`config.mk`:
```
export PLATFORM = ihp-sg13g2
export DESIGN_NAME = dm_arbiter
export DESIGN_NICKNAME = d
export VERILOG_FILES = /design/src/rtl/dm_arbiter.sv
export SDC_FILE = /design/constraint.sdc
export NUM_CORES = 1
export LEC_CHECK = 0
export BUFFER_PORTS_ARGS = -buffer_cell sg13g2_buf_2
export CAP_MARGIN = 20
export CORE_MARGIN = 17
export CORE_UTILIZATION = 30
export DETAILED_ROUTE_END_ITERATION = 10
export HOLD_SLACK_MARGIN = 0.12
export MAX_ROUTING_LAYER = Metal4
export PLACE_DENSITY_LB_ADDON = 0.05
export REMOVE_ABC_BUFFERS = 1
export SLEW_MARGIN = 0
export SYNTH_ARGS = -nofsm -noshare
export SYNTH_HDL_FRONTEND = slang
export SYNTH_SLANG_ARGS = --single-unit
```
`constraint.sdc`:
```
create_clock -name clk -period 2.4 [get_ports clk]
set_input_delay 0.48 -clock clk [delete_from_list [all_inputs] [get_ports clk]]
set_output_delay 0.48 -clock clk [all_outputs]
set_load 0.02 [all_outputs]
```
`src/rtl/dm_arbiter.sv`:
```
// dm_arbiter: shares one single-port, multi-cycle unified memory between the
// instruction-fetch port (read only) and the MEM-stage data port (read/write).
// Accesses are serialized through IDLE -> ACCESS -> RESP; each completed
// access produces a one-cycle ready pulse for the granted requester, and
// stall_if / stall_dm let the hazard logic freeze the IF and MEM stages.
//
// Optional feature: define DM_ARB_ROUND_ROBIN_EN to replace the fixed
// DM-over-IF priority with round-robin arbitration through a last_grant
// register (reset to IF). The default build uses fixed priority.
module dm_arbiter #(
  parameter int LATENCY = 4,  // memory access cycles, legal range 1..7
  parameter int CNT_W   = 3   // latency down-counter width, holds LATENCY-1
) (
  input  logic        clk,
  input  logic        rst,
  // instruction-fetch port
  input  logic        if_req,
  input  logic [15:0] if_addr,
  output logic [15:0] if_rdata,
  output logic        if_ready,
  // MEM-stage data port
  input  logic        dm_re,
  input  logic        dm_we,
  input  logic [15:0] dm_addr,
  input  logic [15:0] dm_wdata,
  output logic [15:0] dm_rdata,
  output logic        dm_ready,
  // hazard-unit stalls
  output logic        stall_if,
  output logic        stall_dm,
  // memory side
  output logic [15:0] mem_addr,
  output logic        mem_re,
  output logic        mem_we,
  output logic [15:0] mem_wdata,
  input  logic [15:0] mem_rdata
);

  typedef enum logic [1:0] {
    S_IDLE   = 2'd0,
    S_ACCESS = 2'd1,
    S_RESP   = 2'd2
  } state_t;

  typedef enum logic [1:0] {
    G_NONE = 2'd0,
    G_IF   = 2'd1,
    G_DM   = 2'd2
  } grant_t;

  state_t             state_r;
  state_t             state_nxt_s;
  grant_t             grant_r;
  grant_t             grant_sel_s;
  logic [CNT_W-1:0]   cnt_r;
  logic [15:0]        addr_r;
  logic [15:0]        wdata_r;
  logic               we_r;
  logic [15:0]        if_rdata_r;
  logic [15:0]        dm_rdata_r;
  logic               dm_pend_s;
  logic               accept_s;
  logic               last_cycle_s;

`ifdef DM_ARB_ROUND_ROBIN_EN
  // 1'b0: IF was granted last, 1'b1: DM was granted last
  logic               last_grant_r;
`endif

  // Pick the requester to grant when the arbiter is idle.
  always_comb begin
    dm_pend_s   = dm_re | dm_we;
    grant_sel_s = G_NONE;
    if (dm_pend_s && if_req) begin
`ifdef DM_ARB_ROUND_ROBIN_EN
      if (last_grant_r) begin
        grant_sel_s = G_IF;
      end else begin
        grant_sel_s = G_DM;
      end
`else
      grant_sel_s = G_DM;
`endif
    end else if (dm_pend_s) begin
      grant_sel_s = G_DM;
    end else if (if_req) begin
      grant_sel_s = G_IF;
    end else begin
      grant_sel_s = G_NONE;
    end
  end

  // Qualifiers shared by the state machine and the datapath.
  always_comb begin
    accept_s     = (state_r == S_IDLE) && (grant_sel_s != G_NONE);
    last_cycle_s = (state_r == S_ACCESS) && (cnt_r == {CNT_W{1'b0}});
  end

  // State register.
  always_ff @(posedge clk) begin
    if (rst) begin
      state_r <= S_IDLE;
    end else begin
      state_r <= state_nxt_s;
    end
  end

  // Next-state logic.
  always_comb begin
    state_nxt_s = state_r;
    case (state_r)
      S_IDLE: begin
        if (grant_sel_s != G_NONE) begin
          state_nxt_s = S_ACCESS;
        end else begin
          state_nxt_s = S_IDLE;
        end
      end
      S_ACCESS: begin
        if (cnt_r == {CNT_W{1'b0}}) begin
          state_nxt_s = S_RESP;
        end else begin
          state_nxt_s = S_ACCESS;
        end
      end
      S_RESP:  state_nxt_s = S_IDLE;
      default: state_nxt_s = S_IDLE;
    endcase
  end

  // Capture the accepted request and run the latency down-counter.
  always_ff @(posedge clk) begin
    if (rst) begin
      grant_r <= G_NONE;
      addr_r  <= 16'h0000;
      wdata_r <= 16'h0000;
      we_r    <= 1'b0;
      cnt_r   <= {CNT_W{1'b0}};
    end else if (accept_s) begin
      grant_r <= grant_sel_s;
      cnt_r   <= CNT_W'(LATENCY - 1);
      if (grant_sel_s == G_DM) begin
        addr_r  <= dm_addr;
        wdata_r <= dm_wdata;
        // a simultaneous read+write request is served as a write
        we_r    <= dm_we;
      end else begin
        addr_r  <= if_addr;
        wdata_r <= 16'h0000;
        we_r    <= 1'b0;
      end
    end else if ((state_r == S_ACCESS) && (cnt_r != {CNT_W{1'b0}})) begin
      cnt_r <= cnt_r - CNT_W'(1);
    end else if (state_r == S_RESP) begin
      grant_r <= G_NONE;
    end
  end

`ifdef DM_ARB_ROUND_ROBIN_EN
  // Remember which requester won the most recent grant.
  always_ff @(posedge clk) begin
    if (rst) begin
      last_grant_r <= 1'b0;
    end else if (accept_s) begin
      last_grant_r <= (grant_sel_s == G_DM);
    end
  end
`endif

  // Register read data into the granted requester's holding register.
  always_ff @(posedge clk) begin
    if (rst) begin
      if_rdata_r <= 16'h0000;
      dm_rdata_r <= 16'h0000;
    end else if (last_cycle_s && !we_r) begin
      if (grant_r == G_IF) begin
        if_rdata_r <= mem_rdata;
      end else if (grant_r == G_DM) begin
        dm_rdata_r <= mem_rdata;
      end
    end
  end

  // Output decode from registered state and capture registers.
  always_comb begin
    mem_addr  = 16'h0000;
    mem_wdata = 16'h0000;
    mem_re    = 1'b0;
    mem_we    = 1'b0;
    if_ready  = 1'b0;
    dm_ready  = 1'b0;
    case (state_r)
      S_ACCESS: begin
        mem_addr  = addr_r;
        mem_wdata = wdata_r;
        if (grant_r != G_NONE) begin
          mem_re = ~we_r;
          mem_we = we_r;
        end else begin
          mem_re = 1'b0;
          mem_we = 1'b0;
        end
      end
      S_RESP: begin
        if_ready = (grant_r == G_IF);
        dm_ready = (grant_r == G_DM);
      end
      default: begin
        mem_addr = 16'h0000;
      end
    endcase
  end

  // Stalls hold the requesting stage until its ready pulse arrives.
  always_comb begin
    stall_if = if_req & ~if_ready;
    stall_dm = (dm_re | dm_we) & ~dm_ready;
  end

  assign if_rdata = if_rdata_r;
  assign dm_rdata = dm_rdata_r;

endmodule

```
==> results.sh, run 1 <==
export IMPL_outcome="complete, but fails checks"
export IMPL_violations="fanout limit"
export IMPL_grt_use_metal4_pct=0
export IMPL_totalPowerFinal_w=0.003545
export IMPL_worst_pin_slew_ns=0.3635
export IMPL_max_cap_violations=0
export IMPL_synth_area_um2=6539
export IMPL_clock_sink_count=72
export IMPL_grtUsagemetal2_pct=15.25
export IMPL_grt_setup_unrepaired="no"
export IMPL_grt_pass1_vias=3485
export IMPL_power_leakage_nw=799.3
export IMPL_setup_tns_ns=0
export IMPL_peakVddDrop_v=0.01109
export IMPL_critPathArrivalTime_ns=1.38
export IMPL_fin_crit_ns=1.860
export IMPL_drt_iter0_markers=107
export IMPL_synth_xor_area_share_pct=0
export IMPL_taps=0
export IMPL_grt_busiest_layer="Metal2"
export IMPL_insertedDiodeCount=0
export IMPL_fp_row_count=38
export IMPL_crit_start="state_r[0]"
export IMPL_hold_violations=0
export IMPL_antenna_found_initial=0
export IMPL_synth_top_area_share_pct=53.94
export IMPL_die_height_um=181.6
export IMPL_ys_seq_area_share_pct=53.94
export IMPL_yosys_area_share_simple_pct=26.11
export IMPL_timing_rr_start="state_r[1]"
export IMPL_syn_inst=375
export IMPL_post_cts_resized=0
export IMPL_io_buffers=138
export IMPL_finalSetupViolCount=0
export IMPL_wirelength_metal2_um=7809
export IMPL_synth_main_ff_cell="dfrbpq_1"
export IMPL_path_clk_slew_ns=0.03
export IMPL_grt_usage_pct=9.014
export IMPL_area_delta_synth_final_pct=39.07
export IMPL_synth_cell_types=26
export IMPL_viasPerCell=4.914
export IMPL_syn_avg_cell_area_um2=17.44
export IMPL_pwr_density_cell_nw_per_um2=389.8
export IMPL_synth_compound_area_share_pct=11.18
export IMPL_required_ns=1.92
export IMPL_routed_wl_metal3_um=7313
export IMPL_synth_comb_area_leader="simple AND/OR/NAND/NOR gates"
export IMPL_clk_path_buf_depth=2
export IMPL_critPathKind="reg2out"
export IMPL_fmax_mhz=537.5
export IMPL_ys_ff_latch=72
export IMPL_dieArea_um2=32990
export IMPL_fin_hold_ws_ns=0.2938
export IMPL_use_metal3_pct=11.15
export IMPL_start_util_pct=30.89
export IMPL_muxShareOfSynthArea_pct=4.440
export IMPL_hp_class="reg2reg"
export IMPL_r2r_slack_ns=0.95
export IMPL_wl_metal4_um=35
export IMPL_yosys_area_top_type="dfrbpq_1"
export IMPL_cp_max_fo=8
export IMPL_finalClockSkew_ns=0.005180
export IMPL_drive_gt1_share_pct=33.01
export IMPL_yosysWarningCount=1
export IMPL_hold_buffers=0
export IMPL_die_x_um=181.6
export IMPL_first_pass_iters=4
export IMPL_cp_end_kind="output pin"
export IMPL_post_cts_setup_buffers=0
export IMPL_clkLatencyLatePin_ns=0.29
export IMPL_ant_nets=0
export IMPL_grt_overflow_total=0
export IMPL_synthTopCellsByArea="dfrbpq_1, and2_1, nand2_1"
export IMPL_route_detailed_drc=0
export IMPL_grt_max_degree=17
export IMPL_final_nets=681
export IMPL_cts_tree="built"
export IMPL_dp_slack_ns=0.5588
export IMPL_worst_slack_ns=0.5396
export IMPL_start_kind="flop"
export IMPL_min_from="if_rdata[1]"
export IMPL_numCtsBuffers=17
export IMPL_synthTopCellsByCount="dfrbpq_1, and2_1, nand2_1"
export IMPL_hpwl_um=12230
export IMPL_synth_most_common_cell="dfrbpq_1"
export IMPL_fanout_violations=1
export IMPL_core_um2=21170
export IMPL_wire_per_inst_um=24.53
export IMPL_route_vias_total=3037
export IMPL_fin_util_pct=42.96
export IMPL_min_period_over_period_pct=77.51
export IMPL_cts_root_buffer="buf_8"
export IMPL_ios=139
export IMPL_htree_levels=4
export IMPL_slew_headroom_pct=85.50
export IMPL_place_gp_congestion=0.6708
export IMPL_wl_um=15160
export IMPL_grt_pass1_wl_um=23870
export IMPL_maxSlewViolCount=0
==> kinds of logic after synthesis <==
logic type             count (synthesis)
AND/OR/NAND/NOR                      195
buffers and inverters                 29
flip-flops                            72
AO/OA/AOI/OAI                         62
other                                  1
multiplexers                          16
==> path summary, 6_finish.rpt <==
kind | end | cells past startpoint
worst max-delay path | mem_wdata[6] | 5
worst min-delay path | if_rdata[1] | 2
worst max register to register | dm_rdata[12] | 5
worst min register to register | if_rdata[1] | 2
==> through the flow <==
step | instances | cell area, µm²
floorplan | 421 | 6800
global placement | 593 | 8301
detailed placement | 593 | 8301
CTS | 618 | 9094
global route | 618 | 9094
finish | 618 | 9094
==> layout by cell type (no fill, tap or decap), drive strengths merged <==
master / n
mux2: 16
buf: 189
nand2: 67
or4: 2
nor3: 21
tiehi: 72
a21o: 16
or2: 4
o21ai: 5
and2: 48
a21oi: 40
nor4: 4
nor2b: 3
a22oi: 1
dfrbpq: 72
nand2b: 4
nor2: 42
inv: 12
==> critical path: stages (launching register included) <==
cell and delay, ns:
dfrbpq_1 0.26, nor2b_1 0.20, buf_1 0.23, buf_1 0.19, and2_1 0.12, buf_2 0.10
==> flip-flops by register name (all words and copies together) (netlist names) <==
name      count
addr_r       16
we_r          1
if_rdata     16
wdata_r      16
grant_r       2
cnt_r         3
dm_rdata     16
state_r       2
==> power breakdown <==
group / switching, W / total [W] / internal [W]
clock: 0.000416 / 0.00142 / 0.00101
sequential: 0.0000342 / 0.00177 / 0.00174
combinational: 0.000200 / 0.000350 / 0.000150
==> area by class of cell <==
| cell class | instances | area [µm²] |
|---|---|---|
| fillers | 1342 | 12070 |
| flip-flops and latches | 72 | 3527 |
| multi-input cells | 273 | 2729 |
| repair buffers | 172 | 1501 |
| clock buffers | 17 | 749.3 |
| tie cells | 72 | 522.5 |
| clock inverters | 8 | 43.55 |
| inverters | 4 | 21.77 |
==> metal layers <==
layer	part of all wire [%]	up-vias
Metal4	0.23	0
Metal3	48	9
Metal5	0	-
Metal2	52	1329
Metal1	-	1699
Note: power is estimated with default switching activity, not from simulation.
==> run 2, diff against run 1 <==
Clock period 2.4 ns to 1.5 ns, I/O delays scaled along.
==> run 2 against run 1 <==
The flow still finishes with violations (fanout limit). Total power up 61%. Critical path depth unchanged. Final cell count increased by 0.81%. Sequential power rose by 60%. Global-route usage decreased by 0.11 points. Register-to-register slack got worse by 0.71 ns. Clock power grew 60%. Count of clock-buffer cells in the layout is the same. Design area grew 1.8%. Non-clock buffer count grew 5. Largest cell class unchanged.
==> results.sh, run 2 (synthesized netlist as in run 1, its figures left out) <==
export IMPL_grt_overflow_total=0
export IMPL_ios=139
export IMPL_start_util_pct=30.89
export IMPL_die_x_um=181.6
export IMPL_clk_path_buf_depth=2
export IMPL_power_leakage_nw=791.1
export IMPL_numCtsBuffers=17
export IMPL_wl_um=15510
export IMPL_wirelength_metal2_um=8066
export IMPL_min_period_over_period_pct=91.97
export IMPL_hp_class="in2reg"
export IMPL_htree_levels=4
export IMPL_hold_end="if_rdata[11]"
export IMPL_maxSlewViolCount=0
export IMPL_r2r_cells=5
export IMPL_setup_tns_ns=0
export IMPL_cts_tree="built"
export IMPL_first_pass_iters=4
export IMPL_grt_pass1_vias=3494
export IMPL_totalPowerFinal_w=0.005705
export IMPL_required_ns=1.20
export IMPL_viasPerCell=4.894
export IMPL_critPathArrivalTime_ns=1.08
export IMPL_cp_max_fo=8
export IMPL_peakVddDrop_v=0.006514
export IMPL_critPathKind="reg2out"
export IMPL_r2r_slack_ns=0.24
export IMPL_final_nets=686
export IMPL_routed_wl_metal3_um=7428
export IMPL_fin_crit_ns=1.380
export IMPL_wl_metal4_um=15
export IMPL_die_height_um=181.6
export IMPL_max_cap_violations=0
export IMPL_wire_per_inst_um=24.90
export IMPL_worst_pin_slew_ns=0.3068
export IMPL_hold_buffers=0
export IMPL_taps=0
export IMPL_outcome="complete, but fails checks"
export IMPL_antenna_found_initial=0
export IMPL_grt_max_degree=17
export IMPL_grt_pass1_wl_um=23500
export IMPL_path_clk_slew_ns=0.03
export IMPL_slew_headroom_pct=87.77
export IMPL_layout_commonest_cell="buf_2"
export IMPL_clock_sink_count=72
export IMPL_violations="fanout limit"
export IMPL_drive_gt1_share_pct=35.63
export IMPL_cts_root_buffer="buf_8"
export IMPL_fmax_mhz=724.9
export IMPL_io_buffers=138
export IMPL_drt_iter0_markers=83
export IMPL_route_vias_total=3049
export IMPL_finalSetupViolCount=0
export IMPL_r2r_end="dm_rdata[8]"
export IMPL_finalClockSkew_ns=0.004152
export IMPL_ant_nets=0
export IMPL_grt_setup_unrepaired="no"
export IMPL_place_gp_congestion=0.6636
export IMPL_start_kind="flop"
export IMPL_cp_end_kind="output pin"
export IMPL_route_detailed_drc=0
export IMPL_timing_rr_start="state_r[1]"
export IMPL_dieArea_um2=32990
export IMPL_fp_row_count=38
export IMPL_insertedDiodeCount=0
export IMPL_core_um2=21170
export IMPL_top_layer="Metal4"
export IMPL_hold_violations=0
export IMPL_clkLatencyLatePin_ns=0.30
export IMPL_hold_path_depth=3
export IMPL_min_from="mem_rdata[11]"
export IMPL_fanout_violations=1
export IMPL_hpwl_um=12640
export IMPL_pwr_density_cell_nw_per_um2=616.3
export IMPL_most_common_layout_cells="buf_2, tiehi, dfrbpq_1"
export IMPL_area_delta_synth_final_pct=41.56
export IMPL_grt_usage_pct=8.903
==> run 2: layer usage <==
metal / global-route usage (%) / vias up
Metal1: - / 1709
Metal2: 14.58 / 1332
Metal3: 11.38 / 8
Metal4: 0 / 0
Metal5: - / -
==> run 2: what timing repair did <==
item / in CTS / in global routing
setup buffers: 0 / 0
setup endpoints to repair: 24 / 15
gates resized for setup: 3 / 2
==> run 2: worst max path at each step <==
stage	start	endpoint	slack [ns]
2_1_floorplan	dm_we	wdata_r[0]	0.009
3_3_place_gp	state_r[0]	mem_wdata[4]	0.24
3_5_place_dp	state_r[0]	dm_rdata[8]	0.22
4_1_cts	state_r[0]	mem_addr[9]	0.05
5_1_grt	state_r[0]	mem_wdata[4]	0.02
6_report	state_r[0]	mem_wdata[4]	0.12
==> run 2: per-stage QoR <==
stage | std cells | area [µm²] | util [%] | setup slack [ns] | hold slack (ns)
floorplan | 421 | 6800 | - | 0.008994 | 0.2771
global placement | 598 | 8453 | 39.94 | 0.2401 | 0.2839
detailed placement | 598 | 8453 | 39.94 | 0.2198 | 0.2895
CTS | 623 | 9253 | 43.72 | 0.04805 | 0.1699
global route | 623 | 9257 | 43.73 | 0.02177 | 0.1674
finish | 623 | 9257 | 43.73 | 0.1204 | 0.1867
==> run 2: layout make-up <==
type,instances,area (µm²)
multi-input combinational,273,2732
inverter,4,21.77
timing repair buffer,177,1658
tie,72,522.5
sequential,72,3529
fill,1350,11910
clock buffer,17,749.3
clock inverter,8,43.55
==> run 2: worst max-delay path: stages (launching register included) <==
cell and delay, ns:
dfrbpq_2 0.22, nor2b_2 0.14, buf_8 0.10, buf_2 0.11, and2_1 0.11, buf_2 0.10
==> run 2: report_power, final <==
group,switching [W],internal (W),total (W)
logic,0.000331,0.000266,0.000597
registers,0.0000539,0.00278,0.00284
clock network,0.000663,0.00161,0.00227
==> run 3, diff against run 2 <==
Settings changed: PLACE_DENSITY_LB_ADDON 0.05 to unset.
==> run 3 against run 2 <==
The run still ends with fanout limit unresolved. Global-route usage decreased by 0.26 points. Combinational power is essentially flat. Non-clock buffer count rose by 4. Via count grew 1.1%. Clock power barely moved. Clock skew grew 0.0044 ns. Count of clock-buffer cells in the layout did not move. Critical path depth unchanged. Sequential share of layout area increased by 0.20 points. Largest cell class unchanged. Routed wire length decreased by 3.9%. Critical path type unchanged.
==> results.sh, run 3 (synthesized netlist as in run 1, its figures left out) <==
export IMPL_outcome="complete, but fails checks"
export IMPL_violations="fanout limit"
export IMPL_hpwl_um=12170
export IMPL_clkLatencyLatePin_ns=0.30
export IMPL_ios=139
export IMPL_required_ns=1.20
export IMPL_critPathArrivalTime_ns=1.11
export IMPL_p_seq_share_pct=49.7
export IMPL_wire_per_inst_um=23.78
export IMPL_first_pass_iters=4
export IMPL_fanout_violations=1
export IMPL_slew_headroom_pct=82.90
export IMPL_path_cells="nor2b_2 -> buf_8 -> buf_1 -> and2_1 -> buf_2"
export IMPL_grt_usage_pct=8.645
export IMPL_maxSlewViolCount=0
export IMPL_clock_sink_count=72
export IMPL_max_cap_violations=0
export IMPL_ant_nets=0
export IMPL_crit_family="buffers and inverters"
export IMPL_grt_pass1_vias=3543
export IMPL_grt_max_degree=17
export IMPL_start_kind="flop"
export IMPL_numCtsBuffers=17
export IMPL_drive_gt1_share_pct=34.13
export IMPL_cts_tree="built"
export IMPL_route_vias_total=3082
export IMPL_cp_end_kind="output pin"
export IMPL_clk_path_buf_depth=2
export IMPL_hold_buffers=0
export IMPL_finalSetupViolCount=0
export IMPL_min_period_over_period_pct=93.74
export IMPL_critPathKind="reg2out"
export IMPL_viasPerCell=4.915
export IMPL_wl_um=14910
export IMPL_critPathBufInv=3
export IMPL_area_delta_synth_final_pct=40.84
export IMPL_stdcell_area_um2=9210
export IMPL_clockPowerShare_pct=39.9
export IMPL_fin_crit_ns=1.406
export IMPL_crit_slowest_cell="dfrbpq_2"
export IMPL_antenna_found_initial=0
export IMPL_hp_class="in2reg"
export IMPL_io_buffers=138
export IMPL_worst_pin_slew_ns=0.4288
export IMPL_grt_pass1_wl_um=23060
export IMPL_die_x_um=181.6
export IMPL_insertedDiodeCount=0
export IMPL_path_clk_slew_ns=0.03
export IMPL_htree_levels=4
export IMPL_cts_root_buffer="buf_8"
export IMPL_place_area_um2=8364
export IMPL_peakVddDrop_v=0.01354
export IMPL_die_height_um=181.6
export IMPL_dieArea_um2=32990
export IMPL_internal_power_w=0.004655
export IMPL_finalClockSkew_ns=0.008518
export IMPL_core_um2=21170
export IMPL_start_util_pct=30.89
export IMPL_route_detailed_drc=0
export IMPL_grt_setup_unrepaired="no"
export IMPL_grt_overflow_total=0
export IMPL_place_gp_congestion=0.6843
export IMPL_fp_row_count=38
export IMPL_cp_max_fo=7
export IMPL_slowest_delay_ns=0.23
export IMPL_p_switching_w=0.001058
export IMPL_pwr_density_cell_nw_per_um2=620.5
export IMPL_p_comb_share_pct=10.4
export IMPL_layout_commonest_cell="buf_2"
export IMPL_most_common_layout_cells="buf_2, tiehi, dfrbpq_1"
export IMPL_final_nets=690
export IMPL_fmax_mhz=711.2
export IMPL_netSwitchingFraction_pct=18.52
export IMPL_hold_violations=0
export IMPL_taps=0
export IMPL_drt_iter0_markers=83
export IMPL_setup_tns_ns=0
export IMPL_power_leakage_nw=799.4
==> run 3: changes by cell type in the layout (fill, tap and decap cells not counted), sizes merged <==
cell and change:
buf +4
==> run 3: final timing paths <==
path                       from           end  slack [ns]  cells after the start
setup / recovery     state_r[0]   mem_addr[9]        0.09                      5
hold / removal    mem_rdata[11]  if_rdata[11]        0.19                      3
setup reg to reg     state_r[1]   dm_rdata[4]        0.19                      5
hold reg to reg    dm_rdata[10]  dm_rdata[10]        0.29                      2
==> run 3: worst min-delay path: cells and delay by family <==
kind / cells / cell delay (ns)
buf+inv: 1 / 0.07
compound gates: 1 / 0.05
simple gates: 1 / 0.03
==> run 3: per-stage QoR <==
| stage | std cells | setup WS (ns) | total power, W | hold slack (ns) | utilization (%) |
|---|---|---|---|---|---|
| after floorplan | 421 | 0.008994 | 0.003161 | 0.2771 | - |
| after global placement | 599 | 0.1326 | 0.003419 | 0.2807 | 39.52 |
| after detailed placement | 599 | 0.05260 | 0.003434 | 0.2894 | 39.52 |
| after CTS | 627 | 0.01872 | 0.005761 | 0.1670 | 43.47 |
| after global routing | 627 | 0.02105 | 0.005927 | 0.1520 | 43.51 |
| final | 627 | 0.09383 | 0.005714 | 0.1860 | 43.51 |
==> run 3: repair_timing <==
item | 4_1_cts | 5_1_grt
endpoints found under the setup margin | 33 | 35
gates resized for setup | 2 | 4
setup buffers | 3 | 0
cloned | 0 | 0
==> run 3: final cells by class <==
| type | count | area [µm²] |
|---|---|---|
| inverters | 4 | 21.77 |
| flip-flops and latches | 72 | 3529 |
| fillers | 1324 | 11960 |
| repair buffers | 181 | 1608 |
| clock buffers | 17 | 749.3 |
| multi-input cells | 273 | 2736 |
| clock inverters | 8 | 43.55 |
| tie cells | 72 | 522.5 |
==> run 3: power groups by stage <==
stage,sequential (W),combinational (W),clock [W]
final,0.00284,0.000595,0.00228
after global routing,0.00285,0.000663,0.00241
after CTS,0.00284,0.000593,0.00233
after detailed placement,0.00286,0.000573,0
after global placement,0.00286,0.000562,0
after floorplan,0.00285,0.000314,0
==> run 3: metal layers <==
metal	vias to the layer above	global-route usage (%)	wire length, µm
Metal1	1716	-	-
Metal2	1347	13.58	7127
Metal3	19	11.50	7689
Metal4	0	0	94
Metal5	-	-	0
